**config.mk**
```make
export PLATFORM = ihp-sg13g2
export DESIGN_NAME = hex_keypad_emulator
export DESIGN_NICKNAME = d
export VERILOG_FILES = /design/src/rtl/hex_keypad_emulator.sv
export SDC_FILE = /design/constraint.sdc
export NUM_CORES = 1
export LEC_CHECK = 0
export BUFFER_PORTS_ARGS = -buffer_cell sg13g2_buf_2
export CAP_MARGIN = 20
export CORE_MARGIN = 35
export CORE_UTILIZATION = 40
export CTS_CLUSTER_DIAMETER = 40
export DETAILED_ROUTE_END_ITERATION = 10
export MAX_ROUTING_LAYER = Metal4
export PLACE_DENSITY = 0.61
export SYNTH_ARGS = -nofsm -noshare
export SYNTH_HDL_FRONTEND = slang
export SYNTH_SLANG_ARGS = --single-unit
```
**constraint.sdc**
```tcl
create_clock -name clock -period 1.8 [get_ports clock]
set_input_delay 0 -clock clock [delete_from_list [all_inputs] [get_ports clock]]
set_output_delay 0 -clock clock [all_outputs]
set_load 0.01 [all_outputs]
```
**src/rtl/hex_keypad_emulator.sv**
```systemverilog
// Behavioural 4x4 hex keypad for scanner bring-up: presses one key per
// req/ack command, with contact chatter, a stable hold and a release gap.
module hex_keypad_emulator #(
  parameter int BOUNCE_CYCLES = 4,
  parameter int HOLD_CYCLES   = 60,
  parameter int GAP_CYCLES    = 20,
  parameter int CW            = 16
) (
  input  logic       clock,
  input  logic       reset,
  input  logic [3:0] key_code,
  input  logic       key_req,
  output logic       key_ack,
  input  logic       key_abort,
  output logic       busy,
  output logic       done,
  input  logic [3:0] Col,
  output logic [3:0] Row
);

  typedef enum logic [2:0] {
    IDLE       = 3'd0,
    BOUNCE_IN  = 3'd1,
    HOLD       = 3'd2,
    BOUNCE_OUT = 3'd3,
    GAP        = 3'd4
  } state_t;

  localparam bit            HAS_BOUNCE  = (BOUNCE_CYCLES > 0);
  localparam logic [CW-1:0] BOUNCE_LOAD = CW'((BOUNCE_CYCLES > 0) ? BOUNCE_CYCLES - 1 : 0);
  localparam logic [CW-1:0] HOLD_LOAD   = CW'(HOLD_CYCLES - 1);
  localparam logic [CW-1:0] GAP_LOAD    = CW'(GAP_CYCLES - 1);

  state_t        state_reg, state_next;
  logic [CW-1:0] cnt_reg, cnt_next;
  logic [3:0]    code_reg, code_next;
  logic          ack_reg, ack_next;
  logic          contact;
  logic          phase_end;
  logic          bounce_odd;

  always_ff @(posedge clock or negedge reset) begin
    if (!reset) begin
      state_reg <= IDLE;
      cnt_reg   <= '0;
      code_reg  <= 4'h0;
      ack_reg   <= 1'b0;
    end else begin
      state_reg <= state_next;
      cnt_reg   <= cnt_next;
      code_reg  <= code_next;
      ack_reg   <= ack_next;
    end
  end

  assign phase_end = (cnt_reg == '0);

  always_comb begin
    state_next = state_reg;
    cnt_next   = phase_end ? cnt_reg : cnt_reg - CW'(1);
    code_next  = code_reg;
    ack_next   = 1'b0;
    case (state_reg)
      IDLE: begin
        cnt_next = '0;
        if (key_req) begin
          code_next = key_code;
          ack_next  = 1'b1;
          if (HAS_BOUNCE) begin
            state_next = BOUNCE_IN;
            cnt_next   = BOUNCE_LOAD;
          end else begin
            state_next = HOLD;
            cnt_next   = HOLD_LOAD;
          end
        end
      end
      BOUNCE_IN: begin
        if (key_abort) begin
          state_next = GAP;
          cnt_next   = GAP_LOAD;
        end else if (phase_end) begin
          state_next = HOLD;
          cnt_next   = HOLD_LOAD;
        end
      end
      HOLD: begin
        // Abort wins over the normal end of hold, so BOUNCE_OUT is skipped.
        if (key_abort) begin
          state_next = GAP;
          cnt_next   = GAP_LOAD;
        end else if (phase_end) begin
          if (HAS_BOUNCE) begin
            state_next = BOUNCE_OUT;
            cnt_next   = BOUNCE_LOAD;
          end else begin
            state_next = GAP;
            cnt_next   = GAP_LOAD;
          end
        end
      end
      BOUNCE_OUT: begin
        if (key_abort || phase_end) begin
          state_next = GAP;
          cnt_next   = GAP_LOAD;
        end
      end
      GAP: begin
        if (phase_end) begin
          state_next = IDLE;
          cnt_next   = '0;
        end
      end
      default: begin
        state_next = IDLE;
        cnt_next   = '0;
      end
    endcase
  end

  // Odd position within a bounce phase, counted from the phase's first cycle.
  assign bounce_odd = BOUNCE_LOAD[0] ^ cnt_reg[0];

  always_comb begin
    contact = 1'b0;
    busy    = 1'b1;
    done    = 1'b0;
    case (state_reg)
      IDLE:       busy    = 1'b0;
      BOUNCE_IN:  contact = ~bounce_odd;
      HOLD:       contact = 1'b1;
      BOUNCE_OUT: contact = bounce_odd;
      GAP:        done    = phase_end;
      default:    busy    = 1'b0;
    endcase
  end

  assign key_ack = ack_reg;

  for (genvar gi = 0; gi < 4; gi++) begin : g_row
    assign Row[gi] = contact && (code_reg[3:2] == 2'(gi)) && Col[code_reg[1:0]];
  end

endmodule

```
* Word level (Yosys, flattened, before mapping)
Index checks and enable logic that the tools add are counted.
Operators by class: shifts and indexed selects 0, div/mod/pow operators 0, multiply operators 0, bitwise gates (word level) 1, order comparisons 1, eq/ne operators 12, muxes and demuxes 24, reduce and logical (&&, ||, !) cells 15, add/sub/neg operators 1
Operators with widths (number):
- $mux W16 | 7
- $pmux W16 S5 | 1
- $mux W3 | 7
- $logic_not A16 Y1 | 1
- $sub A16 B1 Y16 const B | 1
- $pmux W3 S5 | 1
- $logic_and A1 B1 Y1 | 8
- $eq A3 B2 Y1 const B | 2
- $ne A2 B2 Y1 const B | 3
- $ne A3 B3 Y1 const B | 2
- $mux W1 | 5
- $reduce_and A5 Y1 | 1
- $eq A2 B2 Y1 const B | 2
- $reduce_or A4 Y1 | 1
- $eq A3 B1 Y1 const B | 1
- $eq A3 B3 Y1 const B | 1
- $logic_not A3 Y1 | 1
- $lt A2 B3 Y1 const B | 1
- $pmux W1 S3 | 1
- $bmux W1 S2 | 1
- $eq A2 B1 Y1 const B | 1
- $logic_not A2 Y1 | 1
- $mux W2 | 1
- $reduce_and A2 Y1 | 1
- other kinds (2) | 2
Word-level totals: output and inout port bits 7, input port bits 12, memories kept 0, ROM bits 0, latch bits 0, bits in registers 24, memory bits (writable) 0, word-level logic and storage cells 58

* Logic depth before layout (Yosys ltp)
Gate-level depths: netlist of the first run.
depth after elaboration 5, depth in mapped cells 7, depth with buffers taken out 4

* Least setup slack after synthesis of the first run
OpenSTA, ideal clock, no wires.
kind register -> register, from register cnt_reg[0], to register state_reg[0], buffers on the path 2, data required time 1.669 ns, period minus slack after synthesis 1.135 ns, setup time 0.131 ns, path slack 0.665 ns, data arrival time 1.004 ns, cell stages (with the launch flop) 7, cells stage by stage dfrbpq_1 buf_8 nor4_2 nand4_1 buf_4 o21ai_1 nand3_1
On the way: longest elaborated chain between the ends 4, elaborated cells between the ends (all ways) 7, classes of those cells eq/ne: 4; reduce/logical: 3
Ends and longest elaborated chain:
- from (decl) | line 35 | logic [CW-1:0] cnt_reg, cnt_next;
- from (signal assigned) | line 50 | cnt_reg <= cnt_next;
- $logic_not A16 Y1 (*) | line 56 | assign phase_end = (cnt_reg == '0);
- $logic_or A1 B1 Y1 | line 103 | if (key_abort || phase_end) begin
- $ne A2 B2 Y1 (no source line)
- $reduce_and A5 Y1 (no source line) (*)
- to (signal assigned) | line 49 | state_reg <= state_next;
- to (decl) | line 34 | state_t state_reg, state_next;
Mark *: on every way between the ends. The rest lies on a longest branch, timed or not. A chain may end at the register's enable or synchronous reset.

* Final worst setup path of the first run
from register cnt_reg[0], to output port done
On the way: longest elaborated chain between the ends 2
Ends and longest elaborated chain:
- $logic_not A16 Y1 | line 56
- $mux W1 | line 128 | case (state_reg)
- to (decl) | line 16 | output logic done,
Every way passes these cells.

==> results.tsv, run 1 <==
stage	metric	value	unit
synthesis	ys_seq_elements	24	
synthesis	synth.avg_cell_area	16.5	um^2
synthesis	yosys_warnings	1	
drt	drt_pass1_iterations	4	
power_and_ir_drop	power_leakage	0.207	uW
synthesis	synth_xor_area_share	4.10	%
synthesis	yosys.area.top_type_share	47.4	%
worst_setup_path	crit_fanout	8	
sta	report.final.hold_viol_count	0	
global_routing	grt_max_degree	9	
synthesis	synthMuxAreaShare	7.39	%
cells_and_area	largest_reg_flops	16	
clocking	cts_buffer_depth	2	
sta	min_period	1520	ps
sta	setup_violations	0	
global_routing	grt.busiest_layer	Metal2	
synthesis	synth.distinct_cells	29	
synthesis	synth-seq-area-share	47.4	%
power_and_ir_drop	ir_drop	6.05	mV
drt	wl_metal2	2470	um
floorplanning	coreArea	5910	um^2
clocking	cts_sinks	24	
place	placed_cells	170	
floorplanning	die_w	149	um
synthesis	synth_comb_area_leader	simple AND/OR/NAND/NOR gates	
cells_and_area	n_antenna_cell	0	
synthesis	synthesis.area	2480	um^2
sta	rsz0062_at_grt	false	
floorplanning	num_tap_cells	0	
floorplanning	fp-row-count	20	
clocking	clkTransAtPathRegs	50	ps
sta	tightest_slew	360	ps
power_and_ir_drop	power_switching	825	uW
drt	drc	0	
worst_setup_path	arrival	1520	ps
worst_setup_path	worstSetupStartpointType	flop	
place	gp_congestion	0.653	
drt	via_per_inst	6.76	
synthesis	synth_nets	162	
floorplanning	die_h	149	um
synthesis	synth-compound-area-share	11.3	%
sta	fmax	0.659	GHz
clocking	htreeDepth	2	
power_and_ir_drop	power.density	849	nW/um^2
worst_setup_path	worst_ep_required_time	1800	ps
power_and_ir_drop	clockPowerShare	9.3	%
power_and_ir_drop	power_frac_comb	42.6	%
run_status	status	finished, final reports clean	
clocking	cts_tree	built	
global_routing	grt_usage	4.04	%
cells_and_area	layout-drive-gt1-share	13.9	%
clocking	cts_resized	0	
global_routing	grt_pass1_vias	1189	
sta	relSlewSlack	85.6	%
global_routing	grt_overflow	0	
drt	dr.first_iter.drc_count	47	
worst_setup_path	cp-end-kind	primary output	
drt	drt_wl_total	4790	um
sta	period_share	84.3	%
worst_setup_path	worst-setup-path-type	reg2out	
cells_and_area	fin_cells	180	
clocking	cts_setup_buffers	0	
worst_hold_path	hp-class	in2reg	
global_routing	use_metal2	7.31	%
drt	dr_wl_metal4	123	um
synthesis	synth_simple_gate_area_share	24.5	%
sta	drv_fanout	0	
cells_and_area	fillers	359	
drt	ant_nets	0	
cells_and_area	multiInputGateArea	1170	um^2
floorplanning	dieArea	22100	um^2
global_routing	grt_util_metal3	4.64	%
clocking	clk_latency	200	ps
cells_and_area	final-seq-area	1180	um^2
global_routing	antenna_found_initial	0	
cells_and_area	nets	194	
cells_and_area	final_util	47.1	%
sta	finalSetupTns	0	ps
drt	dr_wl_metal3	2190	um
drt	vias	1217	
drt	wire_per_inst	26.6	um
synthesis	synth.area.top_cells	dfrbpq_1 47%, mux2_1 5.9%, o21ai_1 5.9%	
cells_and_area	syn_to_final_growth	12.3	%
floorplanning	num_io_pins	19	
global_routing	grt_pass1_wl	7320	um
power_and_ir_drop	p_int	1540	uW
clocking	cts_hold_buf	4	
place	io_buffers	18	
power_and_ir_drop	seq_power_share	48.1	%
sta	finClkSkew	8.01	ps
sta	finalMaxSlewViolations	0	
global_routing	grt_util_metal4	0	%
place	dp_hpwl	3790	um
floorplanning	start_util	41.9	%
run	maxCapViolCount	0	
power_and_ir_drop	p_sw_share	34.9	%
synthesis	synth_top_area_cell	dfrbpq_1	
clocking	cts_buffers	5	
synthesis	syn_inst	150	
clocking	cts_root_buf	buf_4	
-- cell families (layout without fill, tap and decap cells) --
group,after synthesis,in the layout
simple gates,65,65
compound gates,29,29
flops,24,24
buf+inv,16,46
mux,9,9
xor+xnor,7,7
-- worst paths after layout --
| check | from | endpoint | slack [ps] | cells past startpoint |
|---|---|---|---|---|
| min | key_abort | cnt_reg[1]$_DFF_PN0_ | 70 | 3 |
| min in group asynchronous | reset | cnt_reg[1]$_DFF_PN0_ | 360 | 2 |
| max reg2reg | cnt_reg[0]$_DFF_PN0_ | cnt_reg[1]$_DFF_PN0_ | 430 | 6 |
| max | cnt_reg[0]$_DFF_PN0_ | done | 280 | 6 |
| max in group asynchronous | reset | cnt_reg[8]$_DFF_PN0_ | 920 | 4 |
| min reg2reg | cnt_reg[8]$_DFF_PN0_ | cnt_reg[8]$_DFF_PN0_ | 310 | 2 |
-- critical path: stages, from the launching register on --
cell      delay (ps)
dfrbpq_1         260
nor4_2           270
nand4_1          190
buf_1            180
buf_1            150
nor3_1           150
buf_2            130
-- per-layer routing --
| metal | vias up | share of wire [%] |
|---|---|---|
| Metal2 | 578 | 52 |
| Metal1 | 610 | - |
| Metal5 | - | 0 |
| Metal3 | 29 | 46 |
| Metal4 | 0 | 2.6 |
-- power by group through the flow --
stage	Sequential [uW]	Combinational [uW]	Clock (uW)
6_report	1140	1010	221
5_1_grt	1150	1110	243
4_1_cts	1140	1010	227
3_5_place_dp	1150	993	0
3_3_place_gp	1140	975	0
2_1_floorplan	1110	811	0
-- synthesized netlist by cell type (all sizes together) --
| cell type | number |
|---|---|
| xor2 | 2 |
| dfrbpq | 24 |
| and3 | 2 |
| a221oi | 2 |
| or2 | 3 |
| a21oi | 8 |
| or3 | 1 |
| buf | 9 |
| and2 | 2 |
| nand3 | 11 |
| and4 | 1 |
| mux4 | 1 |
| o21ai | 16 |
| nand2 | 9 |
| nand3b | 1 |
| a22oi | 3 |
| xnor2 | 5 |
| nand4 | 4 |
| nand2b | 2 |
| nor2b | 3 |
| mux2 | 8 |
| inv | 7 |
| or4 | 2 |
| nor2 | 16 |
| nor3 | 6 |
| nor4 | 2 |
-- cells in the final DEF (no fill, tap or decap), types with 4 or more instances in the layout --
cell	netlist	routed
a21oi_1	8	8
buf_1	5	11
buf_2	2	18
buf_4	1	5
dfrbpq_1	24	24
dlygate4sd3_1	0	5
inv_1	7	7
mux2_1	8	8
nand2_1	9	9
nand3_1	11	11
nand4_1	4	4
nor2_1	16	16
nor3_1	6	6
o21ai_1	16	16
xnor2_1	5	5
-- cell type report --
class	count	share of cell area, %
timing repair buffer	34	11.7
sequential	24	42.2
multi-input combinational	110	42.1
clock buffer	5	2.61
inverter	7	1.37
-- metrics by stage --
step	power, uW	hold slack [ps]	setup slack, ps	instance area (um^2)
after floorplan	1920	97.0	665	2480
final	2360	68.7	283	2780
after global placement	2110	196	509	2630
after global routing	2510	71.0	142	2780
after detailed placement	2140	197	439	2630
after CTS	2370	0.863	258	2770
(Power assumes the default switching activity.)
==> inputs of run 2 (changes only) <==
==> constraint.sdc (replaced) <==
create_clock -name clock -period 1.5 [get_ports clock]
set_input_delay 0 -clock clock [delete_from_list [all_inputs] [get_ports clock]]
set_output_delay 0 -clock clock [all_outputs]
set_load 0.01 [all_outputs]
==> run 2 against run 1 <==
  * Non-clock buffer count rose by 3
  * Core utilization rose by 0.25 points
  * Critical path type unchanged
  * Sequential share of layout area fell by 0.22 points
  * Largest power group unchanged
  * Routed wire length rose by 1.5%
  * Cell count rose by 1.7%
  * Power rose by 22%
  * Via count rose by 0.58%
==> results.tsv, run 2 (same netlist as run 1, synthesis figures left out) <==
stage	metric	value	unit	change
global_routing	grt_max_degree	9		unchanged
global_routing	grt_pass1_wl	7300	um	was 7320 um
drt	drc	0		unchanged
drt	via_per_inst	6.69		was 6.76
sta	drv_fanout	0		unchanged
drt	drt_pass1_iterations	4		unchanged
sta	period_share	87.6	%	
sta	relSlewSlack	87.9	%	was 85.6%
power_and_ir_drop	power.density	1030	nW/um^2	was 849 nW/um^2
cells_and_area	n_antenna_cell	0		unchanged
place	gp_congestion	0.645		was 0.653
floorplanning	dieArea	22100	um^2	unchanged
drt	ant_nets	0		unchanged
cells_and_area	largest_reg_flops	16		unchanged
sta	setup_violations	0		unchanged
global_routing	grt_usage	4.06	%	was 4.04%
floorplanning	num_io_pins	19		unchanged
clocking	cts_tree	built		unchanged
sta	tightest_slew	304	ps	was 360 ps
sta	holdWs	47.0	ps	was 68.7 ps
floorplanning	die_w	149	um	unchanged
cells_and_area	mostFrequentLayoutCells	24 x dfrbpq_1, 19 x buf_2, 16 x nor2_1, 16 x o21ai_1, 14 x buf_1		was 24 x dfrbpq_1, 18 x buf_2, 16 x nor2_1, 16 x o21ai_1
floorplanning	num_tap_cells	0		unchanged
power_and_ir_drop	power_leakage	0.209	uW	was 0.207 uW
clocking	htreeDepth	2		unchanged
cells_and_area	multiInputGateArea	1170	um^2	unchanged
drt	wire_per_inst	26.6	um	about the same
worst_setup_path	r2r-start	cnt_reg[1]$_DFF_PN0_		was cnt_reg[0]$_DFF_PN0_
worst_setup_path	arrival	1310	ps	was 1520 ps
floorplanning	start_util	41.9	%	unchanged
sta	report.final.hold_viol_count	0		unchanged
cells_and_area	layout-drive-gt1-share	14.2	%	was 13.9%
floorplanning	die_h	149	um	unchanged
cells_and_area	final_common_cell	dfrbpq_1		unchanged
cells_and_area	fillers	353		was 359
clocking	cts_sinks	24		unchanged
cells_and_area	syn_to_final_growth	12.9	%	was 12.3%
cells_and_area	nets	197		was 194
worst_setup_path	crit_fanout	5		was 8
worst_setup_path	worstSetupStartpointType	flop		unchanged
clocking	cts_root_buf	buf_4		unchanged
worst_setup_path	regToRegSetupSlack	220	ps	was 430 ps
power_and_ir_drop	seq_power_share	47.1	%	was 48.1%
sta	finClkSkew	6.51	ps	was 8.01 ps
sta	min_period	1310	ps	
floorplanning	coreArea	5910	um^2	unchanged
drt	drt_wl_total	4860	um	was 4790 um
run	maxCapViolCount	0		unchanged
sta	finalMaxSlewViolations	0		unchanged
power_and_ir_drop	power_switching	1020	uW	was 825 uW
drt	vias	1224		was 1217
place	io_buffers	18		unchanged
clocking	cts_resized	0		unchanged
worst_setup_path	cp-end-kind	primary output		unchanged
global_routing	antenna_found_initial	0		unchanged
global_routing	grt_overflow	0		unchanged
power_and_ir_drop	p_sw_share	35.5	%	was 34.9%
worst_setup_path	worst-setup-path-type	reg2out		unchanged
clocking	clkTransAtPathRegs	50	ps	about the same
sta	finalSetupTns	0	ps	unchanged
global_routing	grt_pass1_vias	1184		was 1189
power_and_ir_drop	clockPowerShare	9.2	%	was 9.3%
worst_setup_path	worst_ep_required_time	1500	ps	was 1800 ps
place	dp_hpwl	3840	um	was 3790 um
power_and_ir_drop	p_int	1860	uW	was 1540 uW
clocking	cts_buffer_depth	2		unchanged
floorplanning	fp-row-count	20		unchanged
power_and_ir_drop	ir_drop	7.24	mV	was 6.05 mV
worst_setup_path	r2r-end	cnt_reg[3]$_DFF_PN0_		was cnt_reg[1]$_DFF_PN0_
sta	fmax	0.761	GHz	
sta	rsz0062_at_grt	false		unchanged
worst_setup_path	reg2reg_depth	5		was 6
clocking	clk_latency	190	ps	was 200 ps
cells_and_area	final-seq-area	1180	um^2	unchanged
worst_hold_path	hp-class	in2async		was in2reg
clocking	cts_buffers	5		unchanged
power_and_ir_drop	power_frac_comb	43.7	%	was 42.6%
drt	dr.first_iter.drc_count	50		was 47
run_status	status	finished, final reports clean		unchanged
[run 2: changes by cell type in the layout (fill, tap and decap cells not counted)]
cell and delta:
dlygate4sd3_1 -1, buf_1 +3, buf_2 +1
[run 2: worst max path at each step]
stage	start	end
after global placement	cnt_reg[1]$_DFF_PN0_	cnt_reg[4]$_DFF_PN0_
after floorplan	cnt_reg[0]$_DFF_PN0_	state_reg[0]$_DFFE_PN0P_
after CTS	cnt_reg[1]$_DFF_PN0_	done
final	cnt_reg[1]$_DFF_PN0_	done
after global routing	cnt_reg[1]$_DFF_PN0_	done
after detailed placement	cnt_reg[1]$_DFF_PN0_	cnt_reg[4]$_DFF_PN0_
[run 2: power groups by stage]
stage | logic (uW) | registers [uW] | clock network, uW
floorplan | 974 | 1330 | 0
global placement | 1220 | 1360 | 0
detailed placement | 1240 | 1360 | 0
CTS | 1250 | 1360 | 269
global route | 1380 | 1370 | 286
finish | 1260 | 1360 | 265
[run 2: final cells by class]
type                            count  share of cell area [%]
Inverter                            7                    1.36
Multi-Input combinational cell    110                    41.9
Timing Repair Buffer               37                    12.1
Sequential cell                    24                    42.0
Clock buffer                        5                    2.59
[run 2: routing by layer]
metal / track usage [%] / wire (um) / part of all wire (%) / vias up
Metal5: - / 0 / 0 / -
Metal4: 0 / 152 / 3.1 / 0
Metal3: 5.08 / 2260 / 46 / 37
Metal2: 6.82 / 2450 / 50 / 570
Metal1: - / - / - / 617
[run 2: through the flow]
| stage | std cells | setup WS [ps] | instance area, um^2 | util [%] | total power, uW |
|---|---|---|---|---|---|
| 5_1_grt | 183 | 113 | 2800 | 47.3 | 3040 |
| 3_5_place_dp | 174 | 259 | 2660 | 45.0 | 2610 |
| 4_1_cts | 182 | 184 | 2780 | 47.0 | 2880 |
| 2_1_floorplan | 150 | 365 | 2480 | - | 2300 |
| 6_report | 183 | 185 | 2800 | 47.3 | 2880 |
| 3_3_place_gp | 174 | 300 | 2660 | 45.0 | 2570 |
[run 2: critical path, stage by stage, from the launching register on]
cell and delay [ps]:
dfrbpq_1 240, nor4_2 230, nand4_1 220, buf_1 180, nor3_1 140, buf_2 120
[run 2: what timing repair did]
action,CTS,global route
hold endpoints to repair,3,1
hold buffers,3,1
setup buffers,0,0
setup endpoints to repair,0,0
==> inputs of run 3 (changes only) <==
--- a/config.mk
+++ b/config.mk
@@ -5,6 +5,7 @@
 export SDC_FILE = /design/constraint.sdc
 export NUM_CORES = 1
 export LEC_CHECK = 0
+export ABC_AREA = 1
 export BUFFER_PORTS_ARGS = -buffer_cell sg13g2_buf_2
 export CAP_MARGIN = 20
 export CORE_MARGIN = 35
@@ -12,7 +13,7 @@
 export CTS_CLUSTER_DIAMETER = 40
 export DETAILED_ROUTE_END_ITERATION = 10
 export MAX_ROUTING_LAYER = Metal4
-export PLACE_DENSITY = 0.61
+export PLACE_DENSITY = 0.62
 export SYNTH_ARGS = -nofsm -noshare
 export SYNTH_HDL_FRONTEND = slang
 export SYNTH_SLANG_ARGS = --single-unit
==> run 3 against run 2 <==
  * The flow now finishes with violations (negative setup slack)
  * Power increased by 5.7%
  * Combinational power increased by 13%
  * Via count decreased by 0.90%
  * Clock power increased by 10%
  * Critical endpoint unchanged
  * Largest power group is now combinational logic
==> results.tsv, run 3 <==
stage	metric	value	unit	change
run_status	status	finished with violations		was finished, final reports clean
run_status	violations	negative setup slack		
power_and_ir_drop	power_switching	1010	uW	was 1020 uW
clocking	clkTransAtPathRegs	50	ps	about the same
power_and_ir_drop	p_int	2030	uW	was 1860 uW
worst_setup_path	regToRegSetupSlack	-130	ps	was 220 ps
cells_and_area	fillers	304		was 353
drt	drt_pass1_iterations	4		unchanged
clocking	htreeDepth	2		unchanged
cells_and_area	layout-drive-gt1-share	27.1	%	was 14.2%
synthesis	synth_top_area_cell	dfrbpq_1		unchanged
floorplanning	num_io_pins	19		unchanged
synthesis	synth.area.top_cells	dfrbpq_1 50%, nand2_1 6.5%, nor3_1 6.2%		was dfrbpq_1 47%, mux2_1 5.9%, o21ai_1 5.9%
sta	finClkSkew	3.63	ps	was 6.51 ps
cells_and_area	largest_reg_flops	16		unchanged
drt	drt_wl_total	5060	um	was 4860 um
cells_and_area	final_common_cell	buf_1		was dfrbpq_1
place	gp_congestion	0.577		was 0.645
synthesis	synth_commonest_cells	24 x dfrbpq_1, 21 x nand2_1, 17 x inv_1		was 24 x dfrbpq_1, 16 x nor2_1, 16 x o21ai_1
global_routing	grt_max_degree	9		unchanged
clocking	cts_sinks	24		unchanged
sta	fin_ws	-149	ps	was 185 ps
power_and_ir_drop	power_leakage	0.162	uW	was 0.209 uW
global_routing	grt_usage	4.38	%	was 4.06%
sta	report.final.hold_viol_count	0		unchanged
place	dp_hpwl	3690	um	was 3840 um
sta	fmax	0.607	GHz	was 0.761 GHz
clocking	cts_buffer_depth	2		unchanged
sta	drv_fanout	0		unchanged
worst_setup_path	cp-end-kind	primary output		unchanged
sta	finalMaxSlewViolations	0		unchanged
worst_setup_path	reg2reg_depth	14		was 5
synthesis	synth.avg_cell_area	15.4	um^2	was 16.5 um^2
sta	finalSetupTns	-2200	ps	was 0 ps
worst_setup_path	worst-setup-path-type	reg2out		unchanged
worst_setup_path	r2r-start	cnt_reg[0]$_DFF_PN0_		was cnt_reg[1]$_DFF_PN0_
clocking	cts_tree	built		unchanged
floorplanning	num_tap_cells	0		unchanged
power_and_ir_drop	seq_power_share	43.6	%	was 47.1%
drt	ant_nets	0		unchanged
floorplanning	die_w	147	um	was 149 um
synthesis	synth-seq-area-share	49.9	%	was 47.4%
drt	drc	0		unchanged
synthesis	synth_nets	165		was 162
cells_and_area	mostFrequentLayoutCells	43 x buf_1, 24 x buf_2, 22 x dfrbpq_1, 17 x nand2_1, 16 x inv_1		was 24 x dfrbpq_1, 19 x buf_2, 16 x nor2_1, 16 x o21ai_1, 14 x buf_1
floorplanning	coreArea	5480	um^2	was 5910 um^2
cells_and_area	nets	240		was 197
run	maxCapViolCount	0		unchanged
worst_setup_path	arrival	1650	ps	was 1310 ps
global_routing	grt_overflow	0		unchanged
place	io_buffers	18		unchanged
power_and_ir_drop	clockPowerShare	9.6	%	was 9.2%
place	place_ws	-63.6	ps	was 259 ps
cells_and_area	final_util	57.8	%	was 47.3%
drt	vias	1213		was 1224
sta	min_period	1650	ps	was 1310 ps
worst_setup_path	crit_fanout	4		was 5
synthesis	ys_seq_elements	24		unchanged
sta	period_share	110	%	was 87.6%
floorplanning	dieArea	21500	um^2	was 22100 um^2
sta	relSlewSlack	86.3	%	was 87.9%
floorplanning	fp-row-count	19		was 20
power_and_ir_drop	power_frac_comb	46.8	%	was 43.7%
clocking	clk_latency	200	ps	was 190 ps
power_and_ir_drop	power.density	961	nW/um^2	was 1030 nW/um^2
worst_setup_path	worst_ep_required_time	1500	ps	about the same
synthesis	synth.most_common_cell	dfrbpq_1		unchanged
clocking	cts_root_buf	buf_4		unchanged
power_and_ir_drop	p_sw_share	33.3	%	was 35.5%
global_routing	antenna_found_initial	0		unchanged
floorplanning	start_util	43.0	%	was 41.9%
synthesis	synthesis.area	2360	um^2	was 2480 um^2
worst_hold_path	hp-class	in2async		unchanged
floorplanning	die_h	147	um	was 149 um
worst_setup_path	worstSetupStartpointType	flop		unchanged
drt	via_per_inst	5.30		was 6.69
drt	dr.first_iter.drc_count	64		was 50
cells_and_area	syn_to_final_growth	34.5	%	was 12.9%
synthesis	yosys_most_used_dff	dfrbpq_1		unchanged
sta	tightest_slew	343	ps	was 304 ps
drt	wire_per_inst	22.1	um	was 26.6 um
clocking	cts_buffers	5		unchanged
synthesis	synth.distinct_cells	22		was 29
cells_and_area	n_antenna_cell	0		unchanged
synthesis	yosys.area.top_type_share	49.9	%	was 47.4%
worst_setup_path	r2r-end	state_reg[1]$_DFFE_PN0P_		was cnt_reg[3]$_DFF_PN0_
sta	rsz0062_at_grt	true		was false
synthesis	syn_inst	153		was 150
synthesis	yosys_warnings	1		unchanged
power_and_ir_drop	ir_drop	6.22	mV	was 7.24 mV
global_routing	grt_pass1_wl	7720	um	was 7300 um
sta	setup_violations	20		was 0
global_routing	grt_pass1_vias	1268		was 1184
run 3: changes by cell type after synthesis, moves of 3 or more:
cell,delta
buf_1,-4
or2_1,-3
nand2_1,+12
inv_1,+10
nor3_2,+4
nor2_2,+3
nand3_1,-4
mux2_1,-4
nor3_1,+10
o21ai_1,-7
run 3: worst max-delay path: stages, from the launching register on:
cell and delay, ps:
dfrbpq_2 190, nor2_2 70, nand4_1 150, nor3_2 130, nand4_1 100, buf_2 110, nor2_2 80, nand2_2 70
nor3_2 100, nand3_1 140, buf_2 120, buf_1 70, nor2_2 40, buf_2 90
run 3: worst max-delay path by stage:
stage,from,slack (ps),endpoint,cells past startpoint
floorplan,cnt_reg[0]$_DFF_PN0_,-200,state_reg[0]$_DFFE_PN0P_,12
CTS,cnt_reg[0]$_DFF_PN0_,-100,state_reg[1]$_DFFE_PN0P_,13
global placement,cnt_reg[0]$_DFF_PN0_,-20,cnt_reg[14]$_DFF_PN0_,13
detailed placement,cnt_reg[0]$_DFF_PN0_,-60,cnt_reg[11]$_DFF_PN0_,10
finish,cnt_reg[0]$_DFF_PN0_,-150,done,13
global route,cnt_reg[0]$_DFF_PN0_,-310,done,13
run 3: final cells by class:
cell class / instances / area (um^2) / area share, %
clock buffers: 8 / 94.3 / 2.98
inverters: 17 / 94.3 / 2.98
flip-flops and latches: 24 / 1180 / 37.2
repair buffers: 70 / 621 / 19.6
multi-input cells: 110 / 1180 / 37.3
run 3: stage by stage:
step / cells / power [uW] / hold WS (ps) / instance area [um^2]
after floorplan: 153 / 2070 / 97.0 / 2400
after global placement: 195 / 2430 / 190 / 2760
after detailed placement: 195 / 2480 / 193 / 2760
after CTS: 225 / 2950 / 28.3 / 3120
after global routing: 229 / 3230 / 25.0 / 3170
final: 229 / 3050 / 33.3 / 3170
run 3: power groups by stage:
stage / Clock, uW / Combinational [uW] / Sequential, uW
floorplan: 0 / 758 / 1310
global placement: 0 / 1110 / 1320
detailed placement: 0 / 1150 / 1330
CTS: 299 / 1330 / 1320
global route: 325 / 1560 / 1340
finish: 292 / 1430 / 1330
run 3: cell families (layout without fill, tap and decap cells):
group,count (synthesis),after routing,synth area share (%)
buf+inv,19,95,4.85
mux,4,4,3.08
simple gates,79,79,29.5
compound gates,18,18,7.16
xor+xnor,9,9,5.54
flops,24,24,49.9
run 3: timing repair:
item / 4_1_cts / 5_1_grt
pin swaps: 4 / 7
endpoints found under the hold margin: 4 / 0
hold buffers: 4 / 0
setup endpoints to repair: 20 / 20
setup buffers: 18 / 4
cloned: 0 / 0
resized for setup: 12 / 8
run 3: layer usage:
layer | vias up | GRT usage, % | wire length (um)
Metal4 | 0 | 0 | 53
Metal5 | - | - | 0
Metal1 | 676 | - | -
Metal2 | 528 | 8.27 | 3120
Metal3 | 9 | 4.76 | 1880
